### src/rtl/updown_mod_counter_pkg.sv
// rtl/updown_mod_counter_pkg.sv - shared mode constants for the up/down modulo counter
// Purpose : named values for the SATURATE and EDGE_MODE parameters.
// Ports   : none (package).
package updown_mod_counter_pkg;

  localparam int MODE_WRAP  = 0;  // wrap around at range ends
  localparam int MODE_SAT   = 1;  // hold at range ends
  localparam int EDGE_LEVEL = 0;  // count every enabled cycle the strobe is high
  localparam int EDGE_RISE  = 1;  // count only on a strobe 0->1 transition

endpackage

### src/rtl/updown_mod_counter_strobe_edge_detect.sv
// rtl/updown_mod_counter_strobe_edge_detect.sv - rising-edge detector for a count strobe
// Purpose : flags the cycle in which d is high after being low the cycle before.
// Ports   : clk, reset (sync, active-high), d (strobe in), q_rise (d & ~previous d).
module strobe_edge_detect (
  input  logic clk,
  input  logic reset,
  input  logic d,
  output logic q_rise
);

  logic d_q;

  // History is sampled every cycle, independent of enable or load, so a
  // strobe held high through a load still counts as already seen.
  always_ff @(posedge clk) begin
    if (reset) begin
      d_q <= 1'b0;
    end else begin
      d_q <= d;
    end
  end

  assign q_rise = d & ~d_q;

endmodule

### src/rtl/updown_mod_counter.sv
// rtl/updown_mod_counter.sv - parametrised up/down modulo counter with load, tc and sticky flags
// Purpose : counts 0..MOD-1 up or down, wrapping or saturating at the ends.
// Ports   : clk, reset (sync, active-high), en, count_up, count_down, load,
//           load_val[WIDTH-1:0], clr_flags -> count[WIDTH-1:0] (registered),
//           at_max, at_zero (combinational), tc (registered pulse), ovf, udf (sticky).
module updown_mod_counter
  import updown_mod_counter_pkg::*;
#(
  parameter int WIDTH     = 3,
  parameter int MOD       = 8,
  parameter int SATURATE  = MODE_WRAP,
  parameter int EDGE_MODE = EDGE_LEVEL
) (
  input  logic             clk,
  input  logic             reset,
  input  logic             en,
  input  logic             count_up,
  input  logic             count_down,
  input  logic             load,
  input  logic [WIDTH-1:0] load_val,
  input  logic             clr_flags,
  output logic [WIDTH-1:0] count,
  output logic             at_max,
  output logic             at_zero,
  output logic             tc,
  output logic             ovf,
  output logic             udf
);

  generate
    if (MOD < 2 || MOD > (2 ** WIDTH)) begin : g_bad_mod
      $error("updown_mod_counter: MOD must satisfy 2 <= MOD <= 2**WIDTH");
    end
  endgenerate

  // The top of the count range always fits in WIDTH bits, so no WIDTH+1
  // comparisons are needed, and a full-range modulus wraps with plain rollover.
  localparam logic [WIDTH-1:0] MAX_VAL = WIDTH'(MOD - 1);

  logic up_ev;
  logic dn_ev;
  logic inc;
  logic dec;
  logic [WIDTH-1:0] load_clamped;

  generate
    if (EDGE_MODE == EDGE_RISE) begin : g_edge
      strobe_edge_detect u_up_edge (
        .clk    (clk),
        .reset  (reset),
        .d      (count_up),
        .q_rise (up_ev)
      );
      strobe_edge_detect u_dn_edge (
        .clk    (clk),
        .reset  (reset),
        .d      (count_down),
        .q_rise (dn_ev)
      );
    end else begin : g_level
      assign up_ev = count_up;
      assign dn_ev = count_down;
    end
  endgenerate

  // Opposing events in the same cycle cancel out.
  assign inc = en & up_ev & ~dn_ev;
  assign dec = en & dn_ev & ~up_ev;

  assign load_clamped = (load_val > MAX_VAL) ? MAX_VAL : load_val;

  assign at_max  = (count == MAX_VAL);
  assign at_zero = (count == '0);

  always_ff @(posedge clk) begin
    if (reset) begin
      count <= '0;
      tc    <= 1'b0;
      ovf   <= 1'b0;
      udf   <= 1'b0;
    end else begin
      tc <= 1'b0;
      // Clear first so a boundary event later in this block wins.
      if (clr_flags) begin
        ovf <= 1'b0;
        udf <= 1'b0;
      end
      if (load) begin
        count <= load_clamped;
      end else if (inc) begin
        if (at_max) begin
          tc  <= 1'b1;
          ovf <= 1'b1;
          if (SATURATE == MODE_WRAP) begin
            count <= '0;
          end
        end else begin
          count <= count + WIDTH'(1);
        end
      end else if (dec) begin
        if (at_zero) begin
          tc  <= 1'b1;
          udf <= 1'b1;
          if (SATURATE == MODE_WRAP) begin
            count <= MAX_VAL;
          end
        end else begin
          count <= count - WIDTH'(1);
        end
      end
    end
  end

endmodule

### config.mk
export PLATFORM = asap7
export DESIGN_NAME = updown_mod_counter
export DESIGN_NICKNAME = d
export VERILOG_FILES = /design/src/rtl/updown_mod_counter_pkg.sv /design/src/rtl/updown_mod_counter_strobe_edge_detect.sv /design/src/rtl/updown_mod_counter.sv
export SDC_FILE = /design/constraint.sdc
export NUM_CORES = 1
export LEC_CHECK = 0
export BUFFER_PORTS_ARGS = -buffer_cell BUFx2_ASAP7_75t_R
export CORE_AREA = 0.5 0.5 4.6 4.8
export CORNER = WC
export CTS_CLUSTER_SIZE = 28
export DETAILED_ROUTE_END_ITERATION = 10
export DIE_AREA = 0 0 5.1 5.3
export PLACE_DENSITY = 0.7
export SKIP_LAST_GASP = 1
export SYNTH_ARGS = -nofsm -noshare
export SYNTH_HDL_FRONTEND = slang
export SYNTH_SLANG_ARGS = --single-unit
### constraint.sdc
# times in ps, capacitances in fF
create_clock -name clk -period 430 [get_ports clk]
set_input_delay 86 -clock clk [delete_from_list [all_inputs] [get_ports clk]]
set_output_delay 86 -clock clk [all_outputs]
set_load 1 [all_outputs]
==> run metrics, run 1 <==
beginning of the critical path=count[0]; Sink Count=6; antenna viol nets, final=0; VDD IR-drop max=1.17 mV; Layout area overhead=23.1%; H-tree Lvls=1; syn_area_per_cell=0.117 µm²; first-pass GRT wire length=204 µm; hpwl dp=99.7 µm; Die X=5.10 µm; most frequent cell after synthesis=INVx1; # setup viols final=0; CP required=344 ps; ys flop type=DFFHQNx1; multi-input logic area=4.17 µm²; R2R Setup Slk=114 ps; post-placement worst setup slack=109 ps; CP arrival=286 ps; Tightest Pin Transition=117 ps; Root Driver=BUFx2; post-CTS resize count=0; CTS buffer count=3; largest net degree at the start of global routing=9; register area share after synthesis=24.5%; ys async rst share=0%; fin crit share=86.4%; Syn Inst Count=61; FF/Latch Area=1.75 µm²; Core Region=16.4 µm²; die footprint=27.0 µm²; Worst R2R End=count[1]; Initial Utilization=43.6%; unrepaired setup endpoints after global routing=no; worst setup path class=flop to primary output; Crit Reg-Reg Startpoint=count[1]; Slowest cell on crit path=DFFHQNx1; row count=15; Yosys warning count=1; Top Ports=18; Post-Layout Inst Area=8.79 µm²; drt initial violations=2; final design utilization=53.6%; antenna cells=0; CTS Buffer Depth=2; HP Class=primary input to flop; grt ovf=0; M4 usage=0.531%; Max FO, Critical Path=8; slowest stage delay, CP=120 ps; CP startpoint kind=flop; syn_nets=71; path depth of the worst reg2reg path=4; CTS tree=built; Die Span Y=5.30 µm; Synth area leaders=DFFHQNx1 24%, AND3x1 7.3%, INVx1 6.7%, BUFx6f 6.1%, AOI211x1 4.9%; Filler cells=117; share of cells above drive strength 1=41.3%; # DRC=0; Final Wtd Congestion=0.473; Cell Pwr Density=4270 nW/µm²; Final Max Tran Viols=0; Post-synth top cells=11 x INVx1, 6 x AND3x1, 6 x DFFHQNx1, 4 x NAND2x1, 4 x OR3x1; Hold Path Depth=2; Worst-Skew Late Latency=52 ps; post-synthesis cell type count=22; Nets=87; setup_tns=0 ps; Worst slew margin=63.5%; leakage power=94.4 nW; Clock Skew=2.88 ps; Initial DRT Pass Iterations=2; vias=553; setup bufs post-CTS=0; drt total wl=117 µm; M2 usage=15.0%; hold_buf cts=0; grt M3 use=11.3%; hold path start=reset; post-layout min period=372 ps; run status=finished clean; Highest Clock Rate=2690 MHz; Reg clk slew, reported paths=20 ps; top-area cell type share of the netlist area=24.5%; vias in the first global route=536; gr busiest metal=M2; Tot Pwr=0.0375 mW; Final WS setup=58.4 ps; final hold violations=0; Avg Vias per Cell=5.27; Cell Area, Synth=7.14 µm²; CP endpoint kind=primary output; Hold Crit Endpoint=tc; CP Cell Sequence=OR3x1 > INVx2 > BUFx2; area of placed instances=8.57 µm²; port buffer count=17; Seq cells post-synth=6; post-synth top area cell=DFFHQNx1; gr usage total=6.18%; WL/cell=1.11 µm; max-cap violations=0
==> registers in the layout, summed over array words and instances (netlist names) <==
| name | cells |
|---|---|
| tc | 1 |
| ovf | 1 |
| udf | 1 |
| count | 3 |
==> worst max path at each step <==
stage	to	slack, ps	depth (start not counted)
2_1_floorplan	count[1]	114	6
3_3_place_gp	count[1]	112	4
3_5_place_dp	count[1]	109	4
4_1_cts	at_max	58	3
5_1_grt	at_max	49	3
6_report	at_max	58	3
==> report_power, final <==
group | internal, mW | switching, mW
Clock | 0.00551 | 0.00457
Sequential | 0.0142 | 0.00153
Combinational | 0.00659 | 0.00507
Total | 0.0263 | 0.0112
==> per-stage QoR <==
step,hold slack [ps],cells
final,57.9,105
after detailed placement,113,102
after global placement,112,102
after floorplan,79.0,61
after global routing,58.4,105
after CTS,57.4,105
==> per-layer routing <==
| metal | vias to the layer above | wire (µm) |
|---|---|---|
| M1 | 233 | - |
| M4 | 12 | 9 |
| M7 | - | 0 |
| M2 | 267 | 47 |
| M3 | 41 | 53 |
| M6 | 0 | 0 |
| M5 | 0 | 6 |
==> worst max-delay path, delay by kind of cell (launching register included) <==
family,cells,cell delay [ps]
flip-flops,1,120
AND/OR/NAND/NOR,1,64
buffers and inverters,2,48
==> kinds of logic (layout without fill, tap and decap cells) <==
| group | after synthesis | count (layout) | synth area share [%] |
|---|---|---|---|
| and+or+nand+nor | 20 | 20 | 25.7 |
| buffers and inverters | 18 | 32 | 17.1 |
| AOI/OAI and AO/OA | 14 | 14 | 25.7 |
| DFF | 6 | 6 | 24.5 |
| xor gates and xnor gates | 3 | 3 | 6.94 |
==> area by class of cell <==
cell class,count,area share [%]
multi-input cells,37,47.4
clock buffers,3,2.49
well taps,30,9.95
repair buffers,17,14.1
inverters,12,6.14
flip-flops and latches,6,19.9
==> cells in the final DEF, fill, tap and decap left out, types with 2 or more instances in the layout <==
cell type	synthesis	layout
AND3x1	6	6
AO21x1	3	3
AO32x1	2	2
AOI211x1	2	2
BUFx2	1	20
DFFHQNx1	6	6
INVx1	11	11
NAND2x1	4	4
NOR2x1	3	3
OA211x2	2	2
OA21x2	3	3
OR3x1	4	4
XOR2x2	2	2
Power figures use the tool's default switching activity.
==> run 2: changes to the inputs <==
--- a/config.mk
+++ b/config.mk
@@ -12,6 +12,7 @@
 export DETAILED_ROUTE_END_ITERATION = 10
 export DIE_AREA = 0 0 5.1 5.3
 export PLACE_DENSITY = 0.7
+export RECOVER_POWER = 50
 export SKIP_LAST_GASP = 1
 export SYNTH_ARGS = -nofsm -noshare
 export SYNTH_HDL_FRONTEND = slang
==> run 2 against run 1 <==
  * Power is essentially flat
  * Critical path depth did not move
  * Utilization is 0.089 points lower
  * Cell area down 0.17%
  * Sequential share of layout area is essentially flat
  * Via count unchanged
  * Clock power is essentially flat
  * Worst setup slack worse by 6.5 ps
  * Clock skew unchanged
  * Worst hold slack stayed put
  * Largest cell class unchanged
==> run metrics, run 2 (synthesis gave the netlist of run 1 again) <==
Crit Reg-Reg Startpoint=count[1]; Tightest Pin Transition=117 ps (unchanged); WL M4=9 µm (unchanged); CTS tree=built; grt ovf=0 (unchanged); Routed M3 length=53 µm (unchanged); share of cells above drive strength 1=40.0% (-1.3 points); post-CTS resize count=0 (unchanged); # setup viols final=0 (unchanged); post-layout min period=378 ps (+6.51 ps); Clock Skew=2.88 ps (unchanged); run status=finished clean; Top reg by flops=count; R2R Setup Slk=114 ps (about the same); Filler cells=118 (+0.85%); Final Max Tran Viols=0 (unchanged); Avg Vias per Cell=5.27 (unchanged); unrepaired setup endpoints after global routing=no; Root Driver=BUFx2; setup bufs post-CTS=0 (unchanged); H-tree Lvls=1 (unchanged); CP startpoint kind=flop; path depth of the worst reg2reg path=4 (unchanged); Cell Pwr Density=4270 nW/µm² (+0.14%); Worst-Skew Late Latency=52 ps (about the same); hpwl dp=99.7 µm (unchanged); gr usage total=6.18% (unchanged); drt total wl=117 µm (unchanged); CTS buffer count=3 (unchanged); first-pass GRT wire length=204 µm (unchanged); Top Ports=18 (unchanged); Nets=87 (unchanged); CTS Buffer Depth=2 (unchanged); largest net degree at the start of global routing=9 (unchanged); top layer in use=M5; WL/cell=1.11 µm (unchanged); drt initial violations=2 (unchanged); Reg clk slew, reported paths=20 ps (about the same); Die Span Y=5.30 µm (unchanged); row count=15 (unchanged); CP endpoint kind=primary output; Sink Count=6 (unchanged); CP arrival=292 ps (+7 ps); Highest Clock Rate=2640 MHz (-1.7%); vias in the first global route=536 (unchanged); Worst slew margin=63.5% (unchanged); port buffer count=17 (unchanged); CP required=344 ps (about the same); HP Class=primary input to flop; final hold violations=0 (unchanged); Final Wtd Congestion=0.473 (unchanged); Hold Crit Endpoint=tc; Die X=5.10 µm (unchanged); die footprint=27.0 µm² (unchanged); most frequent cells in the layout=20 x BUFx2, 12 x INVx1, 6 x AND3x1, 6 x DFFHQNx1; antenna cells=0 (unchanged); fin crit share=87.9% (+1.5 points); hold path start=reset; Hold Path Depth=2 (unchanged); VDD IR-drop max=1.17 mV (about the same); Initial DRT Pass Iterations=2 (unchanged); max reg flops=3 (unchanged); antenna viol nets, final=0 (unchanged); hold_buf cts=0 (unchanged); worst setup path class=flop to primary output; DRT M2 WL=47 µm (unchanged); setup_tns=0 ps (unchanged); Initial Utilization=43.6% (unchanged); Worst R2R End=count[1]; leakage power=93.4 nW (-1.0%); Layout area overhead=22.9%; max-cap violations=0 (unchanged); area of placed instances=8.57 µm² (unchanged); Core Region=16.4 µm² (unchanged); # DRC=0 (unchanged); Post-Layout Inst Area=8.78 µm² (-0.17%); Max FO, Critical Path=8 (unchanged); vias=553 (unchanged); commonest non-fill, non-tap cell in the layout=BUFx2
-- run 2: cell types whose count changed in the layout (fill, tap and decap cells not counted) --
cell	before	now
INVx2	1	0
INVx1	11	12
-- run 2: how the worst max path moves through the flow --
stage	slack, ps	cells past startpoint	startpoint	endpoint
2_1_floorplan	114	6	count[1]	count[1]
3_3_place_gp	112	4	count[1]	count[1]
3_5_place_dp	109	4	count[1]	count[1]
4_1_cts	58	3	count[0]	at_max
5_1_grt	41	3	count[1]	at_max
6_report	52	3	count[0]	at_max
-- run 2: layout make-up --
cell class / instances / area [µm²] / share of cell area (%)
inverters: 12 / 0.525 / 5.98
flip-flops and latches: 6 / 1.75 / 19.9
multi-input cells: 37 / 4.17 / 47.5
well taps: 30 / 0.875 / 9.97
clock buffers: 3 / 0.219 / 2.49
repair buffers: 17 / 1.24 / 14.1
-- run 2: through the flow --
stage | total power [mW] | cells | hold slack, ps | util (%) | setup slack (ps)
finish | 0.0375 | 105 | 57.9 | 53.5 | 51.9
global route | 0.0390 | 105 | 58.4 | 53.5 | 41.2
CTS | 0.0377 | 105 | 57.4 | 53.6 | 58.0
detailed placement | 0.0278 | 102 | 113 | 52.3 | 109
global placement | 0.0278 | 102 | 112 | 52.3 | 112
floorplan | 0.0265 | 61 | 79.0 | - | 114
-- run 2: where the power goes --
group,internal [mW],switching (mW)
registers,0.0142,0.00153
logic,0.00659,0.00506
clock network,0.00551,0.00457
total,0.0263,0.0112
-- run 2: worst max-delay path, stage by stage (launching register included) --
cell,delay (ps)
DFFHQNx1,120
OR3x1,60
INVx1,24
BUFx2,34
-- run 2: routing by layer --
metal	vias to the layer above	track usage [%]
M5	0	3.49
M6	0	0
M7	-	0
M3	41	11.3
M4	12	0.531
M1	233	-
M2	267	15.0
==> run 3: changes to the inputs <==
--- a/config.mk
+++ b/config.mk
@@ -5,13 +5,14 @@
 export SDC_FILE = /design/constraint.sdc
 export NUM_CORES = 1
 export LEC_CHECK = 0
+export ABC_AREA = 1
 export BUFFER_PORTS_ARGS = -buffer_cell BUFx2_ASAP7_75t_R
 export CORE_AREA = 0.5 0.5 4.6 4.8
 export CORNER = WC
 export CTS_CLUSTER_SIZE = 28
 export DETAILED_ROUTE_END_ITERATION = 10
 export DIE_AREA = 0 0 5.1 5.3
-export PLACE_DENSITY = 0.7
+export PLACE_DENSITY = 0.66
 export RECOVER_POWER = 50
 export SKIP_LAST_GASP = 1
 export SYNTH_ARGS = -nofsm -noshare
==> run 3 against run 2 <==
  * Non-clock buffer count did not move
  * Critical endpoint is now at_zero
  * Worst hold slack improved by 1.7 ps
  * Worst setup slack improved by 1.2 ps
  * Critical path depth did not move
  * Clock power barely moved
  * Final cell count rose by 0.95%
  * Synthesized area fell by 6.9%
==> run metrics, run 3 <==
WL/cell=0.934 µm (-16%); largest net degree at the start of global routing=6 (-3); grt ovf=0 (unchanged); final hold violations=0 (unchanged); slowest stage delay, CP=106 ps (-14 ps); CP Cell Sequence=NAND2x1 > NOR2x1 > BUFx2; CTS Buffer Depth=2 (unchanged); Die X=5.10 µm (unchanged); vias=475 (-14%); Yosys warning count=1 (unchanged); Die Span Y=5.30 µm (unchanged); Seq cells post-synth=6 (unchanged); hpwl dp=86.1 µm (-14%); H-tree Lvls=1 (unchanged); CTS tree=built; die footprint=27.0 µm² (unchanged); Final Max Tran Viols=0 (unchanged); port buffer count=17 (unchanged); ys flop type=DFFHQNx1; post-CTS resize count=0 (unchanged); most frequent cell after synthesis=INVx1; Nets=88 (+1.1%); drt initial violations=1 (-1); CP arrival=291 ps (about the same); vias in the first global route=470 (-12%); HP Class=primary input to flop; max-cap violations=0 (unchanged); Sink Count=6 (unchanged); Cell Pwr Density=4160 nW/µm² (-2.7%); Hold Path Depth=2 (unchanged); Hold Crit Endpoint=count[1]; run status=finished clean; commonest non-fill, non-tap cell in the layout=BUFx2; max reg flops=3 (unchanged); top-area cell type share of the netlist area=26.3% (+1.8 points); CTS buffer count=3 (unchanged); largest family of logic cells by synthesized area=simple AND/OR/NAND/NOR gates; post-synthesis cell type count=20 (-9.1%); hold_buf cts=0 (unchanged); Worst slew margin=71.3% (+7.8 points); antenna viol nets, final=0 (unchanged); most frequent cells in the layout=20 x BUFx2, 8 x INVx1, 7 x NAND2x1, 6 x DFFHQNx1; syn_nets=66 (-7.0%); unrepaired setup endpoints after global routing=no; Top Ports=18 (unchanged); share of cells above drive strength 1=46.1% (+6.1 points); Tot Pwr=0.0368 mW (-1.8%); Syn Inst Count=56 (-8.2%); syn_area_per_cell=0.119 µm² (+1.4%); Root Driver=BUFx2; first-pass GRT wire length=168 µm (-18%); Final Wtd Congestion=0.473 (about the same); sequential share of power=40.8% (-1.1 points); Worst-Skew Late Latency=52 ps (about the same); gr usage total=5.56% (-0.62 points); worst setup path class=flop to primary output; register area share after synthesis=26.3% (+1.8 points); Crit Reg-Reg Startpoint=count[0]; hold path start=reset; CP required=344 ps (about the same); Initial Utilization=40.5% (-3.0 points); Top reg by flops=count; Clock Skew=2.56 ps (-0.323 ps); # setup viols final=0 (unchanged); DP Cell Count=103 (+0.98%); setup_tns=0 ps (unchanged); Layout area overhead=33.3%; post-synth top area cell=DFFHQNx1; Synth area leaders=DFFHQNx1 26%, NAND2x1 9.2%, AOI21x1 8.8%, OAI21x1 7.0%, AND2x2 5.3%; Slowest cell on crit path=DFFHQNx1; fin crit share=87.7% (-0.28 points); clock power share=26.9% (about the same); Gate power share=32.3% (+1.0 points); post-synthesis simple-gate area fraction=37.1% (+11 points); Max FO, Critical Path=4 (-4); drt total wl=99 µm (-15%); area share of xor/xnor cells in the synthesized design=2.41% (-4.5 points); row count=15 (unchanged); complex-gate fraction of the synthesized area=24.3% (-1.4 points); setup bufs post-CTS=0 (unchanged); VDD IR-drop max=1.16 mV (-1.4%); antenna cells=0 (unchanged); ys async rst share=0% (unchanged); CP endpoint kind=primary output; # DRC=0 (unchanged); Cell Int Power=0.0249 mW (-5.3%); P_sw=0.0119 mW (+6.6%); R2R Setup Slk=126 ps (+12 ps); Avg Vias per Cell=4.48 (-15%); post-layout min period=377 ps (-1.22 ps); Reg clk slew, reported paths=19 ps (about the same); Cell Area, Synth=6.65 µm² (-6.9%); final cell count without fillers=106 (+0.95%); Initial DRT Pass Iterations=2 (unchanged); Highest Clock Rate=2650 MHz (+0.32%); synthesized-area fraction occupied by adder cells=0% (unchanged); CP startpoint kind=flop; path depth of the worst reg2reg path=6 (+2); Post-synth top cells=8 x INVx1, 7 x NAND2x1, 6 x DFFHQNx1, 5 x AOI21x1; Tightest Pin Transition=91.8 ps (-25.1 ps); sw frac=32.3% (+2.5 points); leakage power=95.4 nW (+2.1%); Core Region=16.4 µm² (unchanged); Worst R2R End=count[2]
run 3: changes by cell type in the layout (fill, tap and decap cells not counted), moves of 3 or more:
cell     previous run  this run
AND3x1              6         0
OAI21x1             0         4
INVx2               0         4
AOI21x1             0         5
NAND2x1             4         7
INVx1              12         8
OR3x1               4         1
AND2x2              0         5
run 3: worst max-delay path: cells and delay by family, from the launching register on:
family / cells / cell delay (ps)
flops: 1 / 106
simple gates: 2 / 97
buf+inv: 1 / 35
run 3: worst max-delay path by stage:
stage | start | endpoint | slack, ps | depth (start not counted)
detailed placement | load | count[0] | 110 | 6
finish | count[0] | at_zero | 53 | 3
global placement | load | count[0] | 111 | 6
CTS | count[0] | at_zero | 52 | 3
floorplan | count[0] | count[1] | 144 | 5
global route | count[0] | at_zero | 40 | 3
run 3: cell type report:
type | instances | area, µm²
sequential | 6 | 1.75
fill | 99 | 7.54
tap | 30 | 0.875
timing repair buffer | 17 | 1.24
inverter | 13 | 0.656
multi-input combinational | 37 | 4.13
clock buffer | 3 | 0.219
run 3: per-stage QoR:
stage               cell area, µm²  worst slack, ps  hold WS (ps)  utilization, %
finish                        8.86             53.1          59.6            54.0
global route                  8.86             40.0          60.7            54.0
CTS                           8.98             52.1          60.0            54.8
detailed placement            8.76              110          93.6            53.4
global placement              8.76              111          94.3            53.4
floorplan                     6.65              144          77.3               -
run 3: kinds of logic (layout without fill, tap and decap cells):
kind of cell,count (synthesis),after routing
flip-flops,6,6
AND/OR/NAND/NOR,22,22
AO/OA/AOI/OAI,14,14
buffers and inverters,13,33
XOR/XNOR,1,1
run 3: power by group through the flow:
stage | clock network (mW) | logic [mW] | registers [mW]
global route | 0.0105 | 0.0126 | 0.0151
floorplan | 0 | 0.00866 | 0.0153
detailed placement | 0 | 0.0122 | 0.0154
CTS | 0.0101 | 0.0122 | 0.0150
global placement | 0 | 0.0122 | 0.0154
finish | 0.00993 | 0.0119 | 0.0150
run 3: per-layer routing:
metal / part of all wire (%) / wire (µm) / vias to the layer above / global-route usage, %
M1: - / - / 215 / -
M4: 7.1 / 7 / 10 / 1.42
M3: 46 / 46 / 22 / 9.55
M5: 5.1 / 5 / 0 / 4.99
M2: 38 / 38 / 228 / 11.7
M7: 0 / 0 / - / 0
M6: 0 / 0 / 0 / 0
